==> src/rtl/multi_timer_pkg.sv <==
// multi_timer_pkg: shared channel state encoding and mode constants.
package multi_timer_pkg;
  typedef enum logic {ST_IDLE = 1'b0, ST_RUN = 1'b1} state_e;
  localparam logic MODE_PERIODIC = 1'b0;
  localparam logic MODE_ONESHOT  = 1'b1;
endpackage

==> src/rtl/timer_channel.sv <==
// timer_channel: one interval timer counting shared strobes, periodic or one-shot.
module timer_channel
  import multi_timer_pkg::*;
#(
  parameter int WIDTH = 32
) (
  input  logic             clk,
  input  logic             reset,
  input  logic             strobe_i,
  input  logic             start_i,
  input  logic             stop_i,
  input  logic             oneshot_i,
  input  logic [WIDTH-1:0] interval_i,
  output logic             tick_o,
  output logic             busy_o,
  output logic [WIDTH-1:0] count_o
);
  state_e           state_q;
  logic [WIDTH-1:0] cnt_q;
  logic [WIDTH-1:0] ivl_q;
  logic             mode_q;
  logic             tick_q;
  // stop outranks start and the terminal strobe; the counter is held on stop
  always_ff @(posedge clk or posedge reset) begin
    if (reset) begin
      state_q <= ST_IDLE;
      cnt_q   <= '0;
      ivl_q   <= '0;
      mode_q  <= MODE_PERIODIC;
      tick_q  <= 1'b0;
    end else begin
      tick_q <= 1'b0;
      if (stop_i) begin
        state_q <= ST_IDLE;
      end else if (start_i) begin
        ivl_q   <= interval_i;
        mode_q  <= oneshot_i;
        cnt_q   <= '0;
        state_q <= ST_RUN;
      end else if (state_q == ST_RUN && strobe_i) begin
        if (cnt_q == ivl_q) begin
          tick_q <= 1'b1;
          cnt_q  <= '0;
          if (mode_q == MODE_ONESHOT) state_q <= ST_IDLE;
        end else begin
          cnt_q <= cnt_q + WIDTH'(1);
        end
      end
    end
  end
  assign tick_o  = tick_q;
  assign busy_o  = (state_q == ST_RUN);
  assign count_o = cnt_q;
endmodule

==> src/rtl/multi_timer.sv <==
// multi_timer: shared prescaler strobe driving NCH independent timer channels.
module multi_timer
  import multi_timer_pkg::*;
#(
  parameter int NCH   = 4,
  parameter int WIDTH = 32,
  parameter int PRE_W = 16
) (
  input  logic               clk,
  input  logic               reset,
  input  logic [PRE_W-1:0]   prescale,
  input  logic [NCH-1:0]     start,
  input  logic [NCH-1:0]     stop,
  input  logic [NCH-1:0]     oneshot,
  input  logic [NCH*WIDTH-1:0] interval,
  output logic [NCH-1:0]     tick,
  output logic [NCH-1:0]     busy,
  output logic [NCH*WIDTH-1:0] count
);
  logic [PRE_W-1:0] pre_cnt_q;
  logic [PRE_W-1:0] pre_cnt_d;
  logic             strobe;
  // >= rather than == so a prescale drop below pre_cnt wraps at once
  always_comb begin
    strobe    = (pre_cnt_q >= prescale);
    pre_cnt_d = strobe ? '0 : pre_cnt_q + PRE_W'(1);
  end
  always_ff @(posedge clk or posedge reset) begin
    if (reset) pre_cnt_q <= '0;
    else       pre_cnt_q <= pre_cnt_d;
  end
  genvar i;
  generate
    for (i = 0; i < NCH; i++) begin : g_ch
      timer_channel #(.WIDTH(WIDTH)) u_ch (
        .clk       (clk),
        .reset     (reset),
        .strobe_i  (strobe),
        .start_i   (start[i]),
        .stop_i    (stop[i]),
        .oneshot_i (oneshot[i]),
        .interval_i(interval[i*WIDTH +: WIDTH]),
        .tick_o    (tick[i]),
        .busy_o    (busy[i]),
        .count_o   (count[i*WIDTH +: WIDTH])
      );
    end
  endgenerate
endmodule

==> config.mk <==
export PLATFORM = ihp-sg13g2
export DESIGN_NAME = multi_timer
export DESIGN_NICKNAME = d
export VERILOG_FILES = /design/src/rtl/multi_timer_pkg.sv /design/src/rtl/timer_channel.sv /design/src/rtl/multi_timer.sv
export SDC_FILE = /design/constraint.sdc
export NUM_CORES = 1
export LEC_CHECK = 0
export BUFFER_PORTS_ARGS = -buffer_cell sg13g2_buf_4
export CAP_MARGIN = 20
export CORE_ASPECT_RATIO = 1.25
export CORE_MARGIN = 24
export CORE_UTILIZATION = 57
export CTS_CLUSTER_SIZE = 5
export DETAILED_ROUTE_END_ITERATION = 16
export HOLD_SLACK_MARGIN = 0.03
export PLACE_DENSITY = 0.92
export SYNTH_ARGS = -nofsm -noshare
export SYNTH_HDL_FRONTEND = slang
export SYNTH_SLANG_ARGS = --single-unit
==> constraint.sdc <==
create_clock -name clk -period 8.45 [get_ports clk]
set_clock_uncertainty 0.05 [all_clocks]
set_input_delay 2.1125 -clock clk [delete_from_list [all_inputs] [get_ports clk]]
set_output_delay 2.1125 -clock clk [all_outputs]
set_load 0.005 [all_outputs]
=== After elaboration in Yosys (flattened, before gate mapping) ===
Index checks and enable logic that the tools add are counted.

* Add/sub/neg operators: 5
* Multipliers: 0
* Divide/modulo/power cells: 0
* $lt $le $gt $ge: 1
* Equality and inequality tests: 4
* Shifts and indexed selects: 0
* Mux-type cells: 49
* Bitwise gates (word level): 4
* Reduce and logical (&&, ||, !) cells: 32

{| class="wikitable"
|+ Operators by type and width
! cell !! number
|-
| 32-bit two-way mux || 12
|-
| 32-bit by 1-bit adder with 32-bit output (second input constant) || 4
|-
| 32-bit == test || 4
|-
| 1-bit two-way mux || 36
|-
| 3-bit nonzero test || 12
|-
| 16-bit by 1-bit adder with 16-bit output (second input constant) || 1
|-
| 16-bit >= comparator || 1
|-
| 16-bit two-way mux || 1
|-
| 2-bit AND reduction || 8
|-
| 3-bit AND reduction || 4
|-
| 2-bit nonzero test || 4
|-
| 1-bit logical AND || 4
|-
| 1-bit NOT || 4
|}

* Register bits: 284
* Latch bits: 0
* Memory bits (writable): 0
* Memory bits (read-only): 0
* Input bits: 158
* Output and inout bits: 136
* Memories kept: 0

=== Logic depth before layout (Yosys ltp) ===
Gate-level depths: netlist of the first run.

* Depth after elaboration: 5
* Gate-level depth with buffers: 13

=== Modules after synthesis ===
From an unflattened synthesis of the first run, not the netlist that was laid out.

* Cell total of the unflattened synthesis: 1313
* Area, all modules: 26107.4 um2

{| class="wikitable"
|+ Modules (own cells, without submodules)
! module !! times used !! cells an instance !! area each (um2)
|-
| timer_channel at g_ch[1].u_ch ... || 2 || 304 || 6136.3
|-
| timer_channel at g_ch[3].u_ch || 1 || 302 || 6120.0
|-
| timer_channel at g_ch[0].u_ch || 1 || 280 || 5862.3
|-
| multi_timer || 1 || 123 || 1852.5
|}

=== Worst setup path after synthesis of the first run ===
Ideal clock, no wire load.

* Path kind: in2reg
* Start point: in prescale[15]
* End point: reg g_ch[0].u_ch.cnt_q[22]
* Library setup time: 0.117 ns
* Arrival: 3.358 ns
* Path slack: 4.925 ns
* Stages: 11
* Buffers on the path: 3
* Path through: xor2_1 nor3_1 and4_1 nand2_1 o21ai_1 buf_4 nand3_1 buf_4 buf_2 nor4_1 a21o_1

* Word-level cells in the longest chain between the ends: 4

{| class="wikitable"
|+ RTL lines
! what !! RTL line !! source
|-
| start, declared || multi_timer.sv:11 || <nowiki>input logic [PRE_W-1:0] prescale,</nowiki>
|-
| 16-bit >= comparator || multi_timer.sv:25 || <nowiki>strobe = (pre_cnt_q >= prescale);</nowiki>
|-
| 1-bit logical AND || timer_channel.sv:40 || <nowiki>end else if (state_q == ST_RUN && strobe_i) begin</nowiki>
|-
| 2-bit nonzero test (no line) || n/a ||
|-
| 2-bit AND reduction (no line) || n/a ||
|-
| end signal, assigned || timer_channel.sv:46 || <nowiki>cnt_q <= cnt_q + WIDTH'(1);</nowiki>
|-
| end, declared || timer_channel.sv:19 || <nowiki>logic [WIDTH-1:0] cnt_q;</nowiki>
|}

Every way passes these cells.
A chain may end at the register's enable or synchronous reset.

=== Final worst setup path of the first run ===
* Start point: in prescale[14]
* End point: reg g_ch[2].u_ch.cnt_q[25]

* Word-level cells in the longest chain between the ends: 4

{| class="wikitable"
|+ RTL lines
! what !! RTL line
|-
| 16-bit >= comparator || multi_timer.sv:25
|-
| 1-bit logical AND || timer_channel.sv:40
|-
| 2-bit nonzero test (no line) || n/a
|-
| 2-bit AND reduction (no line) || n/a
|-
| end signal, assigned || timer_channel.sv:46
|-
| end, declared || timer_channel.sv:19
|}

Every way passes these cells.

==> parameters.txt, run 1 <==
Parameter                              Value

STA
  Number of failing setup endpoints in the final timing report    0
  RSZ-0062 raised after global routing    false
  Min Clock Period, post-route    4150 ps
  Fraction of the cycle the final worst path needs    49.1%
  Max_slew headroom    83.7%
  Hold violation count in the final report    0
  Setup Total Neg Slack    0 ps
  Count of pins over their slew limit    0
  Fmax achieved    241 MHz
  Transition at the pin with the smallest max-transition slack    408 ps
  Max-fanout violation count    1

Die
  N_taps    0
  I/O pins    294
  Chip Width    243 µm
  Standard cell core area    46400 µm²
  Initial Util    58.3%
  Height of the die    292 µm
  Die area    70900 µm²
  Number of placement rows    63

Clock tree
  CTS clk-pin slew, worst paths    20 ps
  Number of setup buffers added after CTS    0
  Clock sinks    284
  Post-cts resize count    0
  Maximum buffer depth of the clock tree    3
  Hold-fix buffers at CTS    0
  Clock tree from TritonCTS    done
  Master cell of the clock root buffer    sg13g2_buf_8
  TritonCTS Buffers    74
  Count of H-tree levels built during CTS    4
  Clock latency of the later-clocked register in the worst-skew pair    390 ps

Pwr
  Leakage power    1090 nW
  Max rail drop VDD    0.00232 V
  PwrDens    121 nW/µm²

Setup path
  Nature of the critical path endpoint    flop
  Critical setup path kind    primary input to flop
  Worst Path Arrival    4370 ps
  Setup slack, reg-to-reg    5860 ps
  CP max FO    8
  Reg-to-reg endpoint    g_ch[2].u_ch.count_o[25]$_DFFE_PP0P_
  Worst Setup EP    g_ch[2].u_ch.count_o[25]$_DFFE_PP0P_
  Critical R2R Launch    pre_cnt_q[14]$_DFF_PP0_
  Cell depth of the worst flop-to-flop path    13
  Launching element type of the critical path    primary input
  Required time at the worst-slack endpoint    8670 ps
  Timing startpoint of the critical path    prescale[14]

Logic synthesis
  Flip-flop cell with the highest count after synthesis    sg13g2_dfrbpq_1
  Library cell with the largest summed area after synthesis    sg13g2_dfrbpq_1
  Distinct cell type count of the synthesized netlist    33
  Number of synthesized register bits    284
  Syn_nets    1621
  Post-synth design cell area    27100 µm²
  Top post-synthesis cells by area    sg13g2_dfrbpq_1, sg13g2_mux2_1, sg13g2_xor2_1, sg13g2_a21o_1, sg13g2_o21ai_1
  Yosys synthesis warning count    1
  Part of the Yosys area used for sequential elements    51.4%
  Number of instances in the synthesized netlist    1463
  Share of the synthesized area in the top cell type    51.4%
  Mean cell area of the mapped netlist    18.5 µm²

Hold path
  Path category of the worst min-delay check    flop to flop
  Worst hold path cell count    2

Route
  Via count    12964
  Number of vias per cell after detailed routing    7.08
  Wirelength per Cell    36.9 µm
  Number of detailed-routing iterations run before antenna repair    5
  Starting DRT DRC Count    1009
  Count of nets left with antenna violations after detail routing    0
  Detailed-route DRC error count    0
  Post-detailed-routing wire length    67.5 mm

Final layout
  Layout area overhead    28.5%
  Fraction of layout instances using a drive strength above 1    21.0%
  # fillers    1622
  Final non-filler cell area    34800 µm²
  Final nets    1983
  Inserted Diodes    0
  Area of the multi-input gates    11900 µm²
  Storage element area    13900 µm²

Run
  Max capacitance violation total    0

Global routing
  Metal4 routing resource usage after global routing    0.723%
  Total track usage    12.3%
  Initial antenna violation count    0
  Routing usage on Metal2    33.1%
  Busiest layer in global routing    Metal2
  Global-route wire length before repair    100 mm
  Metal3 GRT Util    17.1%
  Largest net degree at the start of global routing    17
  Leftover overflow at the end of global routing    0
  Number of global-route vias before repair    12755

Outcome
  Outcome    finished with violations
  Violated checks    fanout limit

Placed design
  Half-perimeter wire length of the detailed placement result    48.6 mm
  I/O Buffers    293
  Final Wtd Congestion    0.564
  Instance area at placement    31100 µm²
power breakdown:
group | total (W) | internal [W] | switching (W)
Sequential | 0.00202 | 0.00196 | 0.0000674
Combinational | 0.000290 | 0.000161 | 0.000129
Clock | 0.00191 | 0.00138 | 0.000530
Total | 0.00422 | 0.00350 | 0.000727
sequential cells by signal (all words and copies together), names as in the netlist:
| name | flops |
|---|---|
| g_ch.u_ch.ivl_q | 128 |
| g_ch.u_ch.mode_q | 4 |
| g_ch.u_ch.count_o | 128 |
| g_ch.u_ch.tick_o | 4 |
| pre_cnt_q | 16 |
| g_ch.u_ch.busy_o | 4 |
worst max-delay path, stage by stage:
cell	delay (ps)
sg13g2_buf_4	70
sg13g2_xor2_1	100
sg13g2_nor3_1	190
sg13g2_and4_1	220
sg13g2_nand2_1	60
sg13g2_o21ai_1	260
sg13g2_buf_1	210
sg13g2_buf_1	190
sg13g2_nand3_1	160
sg13g2_buf_1	190
sg13g2_buf_1	180
sg13g2_buf_1	180
sg13g2_nor3_1	130
sg13g2_a21o_1	100
cells in the final DEF (no fill, tap or decap), types with 57 or more instances in the layout:
cell type,count
sg13g2_a21o_1,71
sg13g2_a21oi_1,78
sg13g2_buf_1,119
sg13g2_buf_16,80
sg13g2_buf_4,293
sg13g2_dfrbpq_1,284
sg13g2_mux2_1,138
sg13g2_nand2_1,69
sg13g2_nand3_1,57
sg13g2_nor2_1,57
sg13g2_o21ai_1,98
sg13g2_xor2_1,136
final cells by class:
| type | instances | share of cell area [%] |
|---|---|---|
| Clock buffer | 81 | 10.5 |
| Timing Repair Buffer | 412 | 14.7 |
| Inverter | 38 | 0.594 |
| Sequential cell | 284 | 40.0 |
| Multi-Input combinational cell | 1015 | 34.2 |
| Clock inverter | 1 | 0.0156 |
per-layer routing:
metal   vias up  wire, µm
Metal5        -        32
Metal4        4      4440
Metal3      644     27300
Metal2     6234     35700
Metal1     6082         -
how the worst min path moves through the flow:
stage | start | endpoint | slack [ps]
finish | pre_cnt_q[15]$_DFF_PP0_ | pre_cnt_q[15]$_DFF_PP0_ | 250
global placement | pre_cnt_q[15]$_DFF_PP0_ | pre_cnt_q[15]$_DFF_PP0_ | 250
global route | g_ch[0].u_ch.ivl_q[29]$_DFFE_PP0P_ | g_ch[0].u_ch.ivl_q[29]$_DFFE_PP0P_ | 280
floorplan | pre_cnt_q[15]$_DFF_PP0_ | pre_cnt_q[15]$_DFF_PP0_ | 230
CTS | pre_cnt_q[15]$_DFF_PP0_ | pre_cnt_q[15]$_DFF_PP0_ | 260
detailed placement | pre_cnt_q[15]$_DFF_PP0_ | pre_cnt_q[15]$_DFF_PP0_ | 250
per-stage QoR:
step           hold slack [ps]  worst slack (ps)  instances  total power, W  util [%]
3_5_place_dp               253              3950       1749         0.00231      67.1
4_1_cts                    259              4370       1831         0.00422      75.0
3_3_place_gp               247              4060       1749         0.00230      67.1
5_1_grt                    282              4100       1831         0.00431      75.0
2_1_floorplan              229              1290       1463         0.00223         -
6_report                   255              4300       1831         0.00422      75.0
cell usage after synthesis, types with 3 or more instances:
cell type,n
sg13g2_dfrbpq_1,284
sg13g2_mux2_1,138
sg13g2_xor2_1,136
sg13g2_o21ai_1,98
sg13g2_buf_1,94
sg13g2_a21oi_1,78
sg13g2_a21o_1,71
sg13g2_nand2_1,69
sg13g2_nand3_1,57
sg13g2_nor2_1,57
sg13g2_nor3_1,45
sg13g2_nand4_1,40
sg13g2_inv_1,38
sg13g2_nor4_1,36
sg13g2_or3_1,33
sg13g2_and2_1,27
sg13g2_buf_2,25
sg13g2_xnor2_1,24
sg13g2_nand2b_1,21
sg13g2_nand3b_1,18
sg13g2_and4_1,16
sg13g2_nor2b_1,13
sg13g2_or2_1,12
sg13g2_and3_1,7
sg13g2_a221oi_1,4
sg13g2_buf_8,4
sg13g2_nor3_2,4
sg13g2_a22oi_1,3
sg13g2_buf_4,3
logic make-up (layout without fill, tap and decap cells):
family / Yosys count / count (layout) / share of synthesized area [%]
DFF: 284 / 284 / 51.4
buffers and inverters: 164 / 532 / 4.63
AOI/OAI and AO/OA: 256 / 256 / 9.67
and+or+nand+nor: 461 / 461 / 16.5
muxes: 138 / 138 / 9.25
xor gates and xnor gates: 160 / 160 / 8.58
(Power assumes the default switching activity.)
==> run 2, diff against run 1 <==
==> constraint.sdc (replaced) <==
create_clock -name clk -period 3.9 [get_ports clk]
set_clock_uncertainty 0.05 [all_clocks]
set_input_delay 0.975 -clock clk [delete_from_list [all_inputs] [get_ports clk]]
set_output_delay 0.975 -clock clk [all_outputs]
set_load 0.005 [all_outputs]
==> run 2 against run 1 <==
  * The run still ends with fanout limit unresolved
  * Via count grew 0.16%
  * Routed wire length decreased by 0.63%
  * Total power rose by 120%
  * Setup slack worse by 3200 ps
  * Sequential share of layout area decreased by 0.060 points
  * Register-to-register slack worse by 4400 ps
  * Die area stayed put
  * Worst hold slack better by 9.5 ps
  * Clock-buffer cell count stayed put
  * Sequential power grew 120%
  * Clock power increased by 120%
  * Cell area grew 0.15%
  * Critical path type unchanged
  * Largest power group unchanged
==> parameters.txt, run 2 (same netlist as run 1, synthesis figures left out) <==
Parameter                              Value

Route
  Via count    12985 (+0.16%)
  Number of vias per cell after detailed routing    7.08 (about the same)
  Starting DRT DRC Count    1248 (+24%)
  Count of nets left with antenna violations after detail routing    0 (unchanged)
  Wirelength per Cell    36.6 µm (-0.84%)
  Post-detailed-routing wire length    67.1 mm (-0.63%)
  Number of detailed-routing iterations run before antenna repair    5 (unchanged)
  Detailed-route DRC error count    0 (unchanged)

Global routing
  Initial antenna violation count    0 (unchanged)
  Leftover overflow at the end of global routing    0 (unchanged)
  Total track usage    12.3% (-0.031 points)
  Largest net degree at the start of global routing    17 (unchanged)
  Global-route wire length before repair    100 mm (+0.14%)
  Number of global-route vias before repair    12701 (-0.42%)

Outcome
  Outcome    finished with violations
  Violated checks    fanout limit

Die
  Standard cell core area    46400 µm² (unchanged)
  N_taps    0 (unchanged)
  Height of the die    292 µm (unchanged)
  Initial Util    58.3% (unchanged)
  I/O pins    294 (unchanged)
  Chip Width    243 µm (unchanged)
  Die area    70900 µm² (unchanged)
  Number of placement rows    63 (unchanged)

Clock tree
  Clock tree from TritonCTS    done
  CTS clk-pin slew, worst paths    20 ps (about the same)
  Hold-fix buffers at CTS    0 (unchanged)
  Maximum buffer depth of the clock tree    3 (unchanged)
  Post-cts resize count    0 (unchanged)
  Clock sinks    284 (unchanged)
  Master cell of the clock root buffer    sg13g2_buf_8
  TritonCTS Buffers    74 (unchanged)
  Count of H-tree levels built during CTS    4 (unchanged)
  Clock latency of the later-clocked register in the worst-skew pair    380 ps (about the same)
  Number of setup buffers added after CTS    0 (unchanged)

STA
  Number of failing setup endpoints in the final timing report    0 (unchanged)
  Max-fanout violation count    1 (unchanged)
  Fmax achieved    354 MHz
  Hold violation count in the final report    0 (unchanged)
  Fraction of the cycle the final worst path needs    72.5%
  Count of pins over their slew limit    0 (unchanged)
  Min Clock Period, post-route    2830 ps
  Transition at the pin with the smallest max-transition slack    376 ps (-31.7 ps)
  RSZ-0062 raised after global routing    false
  Setup Total Neg Slack    0 ps (unchanged)
  Max_slew headroom    85.0% (+1.3 points)

Setup path
  CP max FO    8 (unchanged)
  Launching element type of the critical path    primary input
  Most used cell along the critical path    sg13g2_buf_1
  Critical R2R Launch    pre_cnt_q[14]$_DFF_PP0_
  Cell depth of the worst flop-to-flop path    12 (-1)
  Nature of the critical path endpoint    flop
  Worst Path Arrival    3040 ps (-1330 ps)
  Slowest stage delay, CP    250 ps (about the same)
  Required time at the worst-slack endpoint    4120 ps (-4550 ps)
  Setup slack, reg-to-reg    1490 ps (-4370 ps)
  Slowest cell on crit path    sg13g2_nand3_1
  Critical setup path kind    primary input to flop
  Critical path cell sequence    buf_4 > xor2_1 > nor3_1 > and4_1 > nand2_1 > o21ai_1 > buf_1 > buf_2 > nand3_1 > buf_1 > buf_1 > nor3_1 > a21o_1
  Reg-to-reg endpoint    g_ch[2].u_ch.count_o[22]$_DFFE_PP0P_

Hold path
  Startpoint of the worst hold path    g_ch[3].u_ch.mode_q$_DFFE_PP0P_
  Worst hold path cell count    1 (-1)
  Path category of the worst min-delay check    flop to flop
  Terminating pin of the worst hold path    g_ch[3].u_ch.mode_q$_DFFE_PP0P_

Pwr
  Share of power burned in registers    48.0% (about the same)
  Internal power component    0.00758 W (+120%)
  Combinational Power Share    6.9% (about the same)
  Clock power share    45.1% (about the same)
  Max rail drop VDD    0.00470 V (+100%)
  P_sw    0.00156 W (+110%)
  Leakage power    1090 nW (-0.42%)
  PwrDens    262 nW/µm² (+120%)
  Sw Ratio    17.1% (-0.12 points)

Final layout
  Layout area overhead    28.7%
  # fillers    1627 (+0.31%)
  Most common cell after layout, fill and taps aside    sg13g2_buf_4
  Post-layout instance count excluding filler cells    1835 (+0.22%)
  Fraction of layout instances using a drive strength above 1    21.2% (+0.23 points)
  Final nets    1987 (+0.20%)
  Storage element area    13900 µm² (unchanged)
  Commonest non-fill, non-tap cells in the layout    sg13g2_buf_4, sg13g2_dfrbpq_1, sg13g2_mux2_1, sg13g2_xor2_1, sg13g2_buf_1
  Inserted Diodes    0 (unchanged)
  Area of the multi-input gates    11900 µm² (unchanged)

Run
  Max capacitance violation total    0 (unchanged)

Placed design
  Cell count after placement    1753 (+0.23%)
  I/O Buffers    293 (unchanged)
  Half-perimeter wire length of the detailed placement result    49.0 mm (+0.82%)
  Final Wtd Congestion    0.548 (-2.9%)
-- run 2: worst max-delay path, delay by kind of cell --
kind / cells / cell delay (ps)
simple gates: 5 / 900
buf+inv: 5 / 830
compound gates: 2 / 230
xor+xnor: 1 / 100
-- run 2: final cells by class --
type / count / share of cell area, %
Timing Repair Buffer: 416 / 14.8
Inverter: 38 / 0.599
Multi-Input combinational cell: 1015 / 34.2
Sequential cell: 284 / 39.9
Clock inverter: 1 / 0.0156
Clock buffer: 81 / 10.5
-- run 2: how the worst max path moves through the flow --
stage                 start                              endpoint  slack, ps  depth (start not counted)
2_1_floorplan         reset       g_ch[0].u_ch.busy_o$_DFFE_PP0P_        240                          1
3_3_place_gp   prescale[15]  g_ch[1].u_ch.count_o[30]$_DFFE_PP0P_        880                         14
3_5_place_dp   prescale[15]  g_ch[1].u_ch.count_o[27]$_DFFE_PP0P_        730                         14
4_1_cts        prescale[15]  g_ch[2].u_ch.count_o[22]$_DFFE_PP0P_       1110                         13
5_1_grt        prescale[15]  g_ch[1].u_ch.count_o[27]$_DFFE_PP0P_        900                         14
6_report       prescale[15]  g_ch[2].u_ch.count_o[22]$_DFFE_PP0P_       1070                         13
-- run 2: stage by stage --
stage                     instance area (µm²)  worst slack [ps]  util, %  power, W  hold WS [ps]
after CTS                               34900              1110     75.1   0.00914           268
after global placement                  31200               882     67.2   0.00497           248
final                                   34900              1070     75.1   0.00914           264
after detailed placement                31200               733     67.2   0.00501           262
after global routing                    34900               902     75.1   0.00934           277
after floorplan                         27100               245        -   0.00479           229
-- run 2: per-layer routing --
metal   vias to the layer above  global-route usage (%)  wire length, µm
Metal3                      702                    16.9            26900
Metal1                     6095                       -                -
Metal2                     6171                    33.3            35500
Metal4                       17                   0.730             4620
Metal5                        -                       0               73
-- run 2: power by group through the flow --
stage                     Combinational [W]  Sequential, W  Clock, W
after floorplan                    0.000422        0.00437         0
after global placement             0.000585        0.00439         0
after detailed placement           0.000607        0.00440         0
after CTS                          0.000626        0.00439   0.00413
after global routing               0.000681        0.00441   0.00426
final                              0.000630        0.00439   0.00412
==> run 3, diff against run 2 <==
==> constraint.sdc (replaced) <==
create_clock -name clk -period 2.9 [get_ports clk]
set_clock_uncertainty 0.05 [all_clocks]
set_input_delay 0.725 -clock clk [delete_from_list [all_inputs] [get_ports clk]]
set_output_delay 0.725 -clock clk [all_outputs]
set_load 0.005 [all_outputs]
==> run 3 against run 2 <==
  * The run still ends with fanout limit unresolved
  * Largest power group unchanged
  * Highest routed layer unchanged
  * Clock power grew 35%
  * Largest cell class unchanged
  * Combinational power up 35%
  * Setup slack got worse by 690 ps
==> parameters.txt, run 3 (same netlist as run 1, synthesis figures left out) <==
Parameter                              Value

Route
  Wirelength per Cell    37.0 µm (+1.2%)
  Via count    13127 (+1.1%)
  Count of nets left with antenna violations after detail routing    0 (unchanged)
  Starting DRT DRC Count    973 (-22%)
  Detailed-route DRC error count    0 (unchanged)
  Number of vias per cell after detailed routing    7.08 (+0.11%)
  Number of detailed-routing iterations run before antenna repair    5 (unchanged)
  Post-detailed-routing wire length    68.6 mm (+2.2%)

Final layout
  Commonest non-fill, non-tap cells in the layout    sg13g2_buf_4, sg13g2_dfrbpq_1, sg13g2_mux2_1, sg13g2_xor2_1, sg13g2_buf_1
  Layout area overhead    29.2%
  Post-layout instance count excluding filler cells    1853 (+0.98%)
  Fraction of layout instances using a drive strength above 1    21.0% (-0.15 points)
  Inserted Diodes    0 (unchanged)
  Final nets    2005 (+0.91%)
  Most common cell after layout, fill and taps aside    sg13g2_buf_4

Run
  Max capacitance violation total    0 (unchanged)

Setup path
  Critical path cell sequence    buf_4 > xor2_1 > nor3_1 > and4_1 > nand2_1 > o21ai_1 > buf_1 > buf_1 > nand3_1 > buf_2 > nor3_1 > a21o_1
  CP max FO    8 (unchanged)
  Slowest stage delay, CP    320 ps (+70 ps)
  Critical R2R Launch    pre_cnt_q[14]$_DFF_PP0_
  Critical setup path kind    primary input to flop
  Launching element type of the critical path    primary input
  Setup slack, reg-to-reg    570 ps (-920 ps)
  Required time at the worst-slack endpoint    3110 ps (-1010 ps)
  Slowest cell on crit path    sg13g2_nand3_1
  Nature of the critical path endpoint    flop
  Reg-to-reg endpoint    g_ch[2].u_ch.count_o[19]$_DFFE_PP0P_
  Cell depth of the worst flop-to-flop path    11 (-1)
  Worst Path Arrival    2720 ps (-320 ps)

Die
  Chip Width    243 µm (unchanged)
  Die area    70900 µm² (unchanged)
  Height of the die    292 µm (unchanged)
  I/O pins    294 (unchanged)
  Initial Util    58.3% (unchanged)
  Standard cell core area    46400 µm² (unchanged)
  Number of placement rows    63 (unchanged)
  N_taps    0 (unchanged)

STA
  Min Clock Period, post-route    2510 ps
  Max-fanout violation count    1 (unchanged)
  Fmax achieved    398 MHz
  Hold violation count in the final report    0 (unchanged)
  Transition at the pin with the smallest max-transition slack    403 ps (+26.7 ps)
  Number of failing setup endpoints in the final timing report    0 (unchanged)
  Max_slew headroom    83.9% (-1.1 points)
  Setup Total Neg Slack    0 ps (unchanged)
  Fraction of the cycle the final worst path needs    86.7%
  RSZ-0062 raised after global routing    false
  Count of pins over their slew limit    0 (unchanged)
  Worst Hold Slack    255 ps (-9.23 ps)

Clock tree
  Number of setup buffers added after CTS    0 (unchanged)
  Post-cts resize count    0 (unchanged)
  TritonCTS Buffers    74 (unchanged)
  CTS clk-pin slew, worst paths    20 ps (about the same)
  Count of H-tree levels built during CTS    4 (unchanged)
  Maximum buffer depth of the clock tree    3 (unchanged)
  Hold-fix buffers at CTS    0 (unchanged)
  Master cell of the clock root buffer    sg13g2_buf_8
  Clock sinks    284 (unchanged)
  Clock latency of the later-clocked register in the worst-skew pair    390 ps (about the same)
  Clock tree from TritonCTS    done

Placed design
  Final Wtd Congestion    0.559 (+2.0%)
  Cell count after placement    1771 (+1.0%)
  Half-perimeter wire length of the detailed placement result    49.1 mm (+0.18%)
  I/O Buffers    293 (unchanged)

Global routing
  Largest net degree at the start of global routing    17 (unchanged)
  Global-route wire length before repair    102 mm (+1.4%)
  Total track usage    12.5% (+0.25 points)
  Initial antenna violation count    0 (unchanged)
  Number of global-route vias before repair    12844 (+1.1%)
  Leftover overflow at the end of global routing    0 (unchanged)

Hold path
  Startpoint of the worst hold path    pre_cnt_q[15]$_DFF_PP0_
  Worst hold path cell count    2 (+1)
  Terminating pin of the worst hold path    pre_cnt_q[15]$_DFF_PP0_
  Path category of the worst min-delay check    flop to flop

Pwr
  Leakage power    1070 nW (-1.6%)
  PwrDens    352 nW/µm² (+34%)
  Max rail drop VDD    0.00808 V (+72%)

Outcome
  Outcome    finished with violations
  Violated checks    fanout limit
## run 3: changes by cell type in the layout (fill, tap and decap cells not counted)
cell,delta
sg13g2_buf_1,+17
sg13g2_inv_2,-1
sg13g2_inv_4,+1
sg13g2_buf_2,+2
sg13g2_buf_8,-1
## run 3: worst max path at each step
stage	start	end	slack [ps]	cells past startpoint
after detailed placement	prescale[15]	g_ch[2].u_ch.count_o[5]$_DFFE_PP0P_	110	12
final	prescale[15]	g_ch[2].u_ch.count_o[19]$_DFFE_PP0P_	390	12
after global placement	prescale[15]	g_ch[2].u_ch.count_o[29]$_DFFE_PP0P_	270	12
after CTS	prescale[15]	g_ch[2].u_ch.count_o[19]$_DFFE_PP0P_	430	12
after floorplan	reset	g_ch[0].u_ch.busy_o$_DFFE_PP0P_	680	1
after global routing	prescale[15]	g_ch[2].u_ch.count_o[19]$_DFFE_PP0P_	260	12
## run 3: final cells by class
class	count	area, µm²
flip-flops and latches	284	13900
clock buffers	81	3650
repair buffers	434	5290
fillers	1677	11400
clock inverters	1	5.44
multi-input cells	1015	11900
inverters	38	212
## run 3: worst max-delay path, delay by kind of cell
kind,cells,cell delay (ps)
AOI/OAI and AO/OA,2,240
buffers and inverters,4,660
xor gates and xnor gates,1,100
and+or+nand+nor,5,980
## run 3: report_power, final
part / total (W) / switching [W] / internal, W
sequential: 0.00589 / 0.000191 / 0.00570
clock: 0.00557 / 0.00155 / 0.00402
combinational: 0.000850 / 0.000376 / 0.000473
## run 3: metal layers
metal	vias up	global-route usage (%)	routed length (µm)
Metal1	6121	-	-
Metal2	6235	33.8	36200
Metal3	765	17.1	26900
Metal4	6	1.05	5460
Metal5	-	0	25
## run 3: metrics by stage
stage               power [W]  setup WS, ps  area [µm²]  utilization [%]
CTS                    0.0123           426       35000             75.4
finish                 0.0123           386       35000             75.4
floorplan             0.00641           675       27100                -
global route           0.0126           263       35000             75.4
detailed placement    0.00674           107       31300             67.5
global placement      0.00669           265       31300             67.5
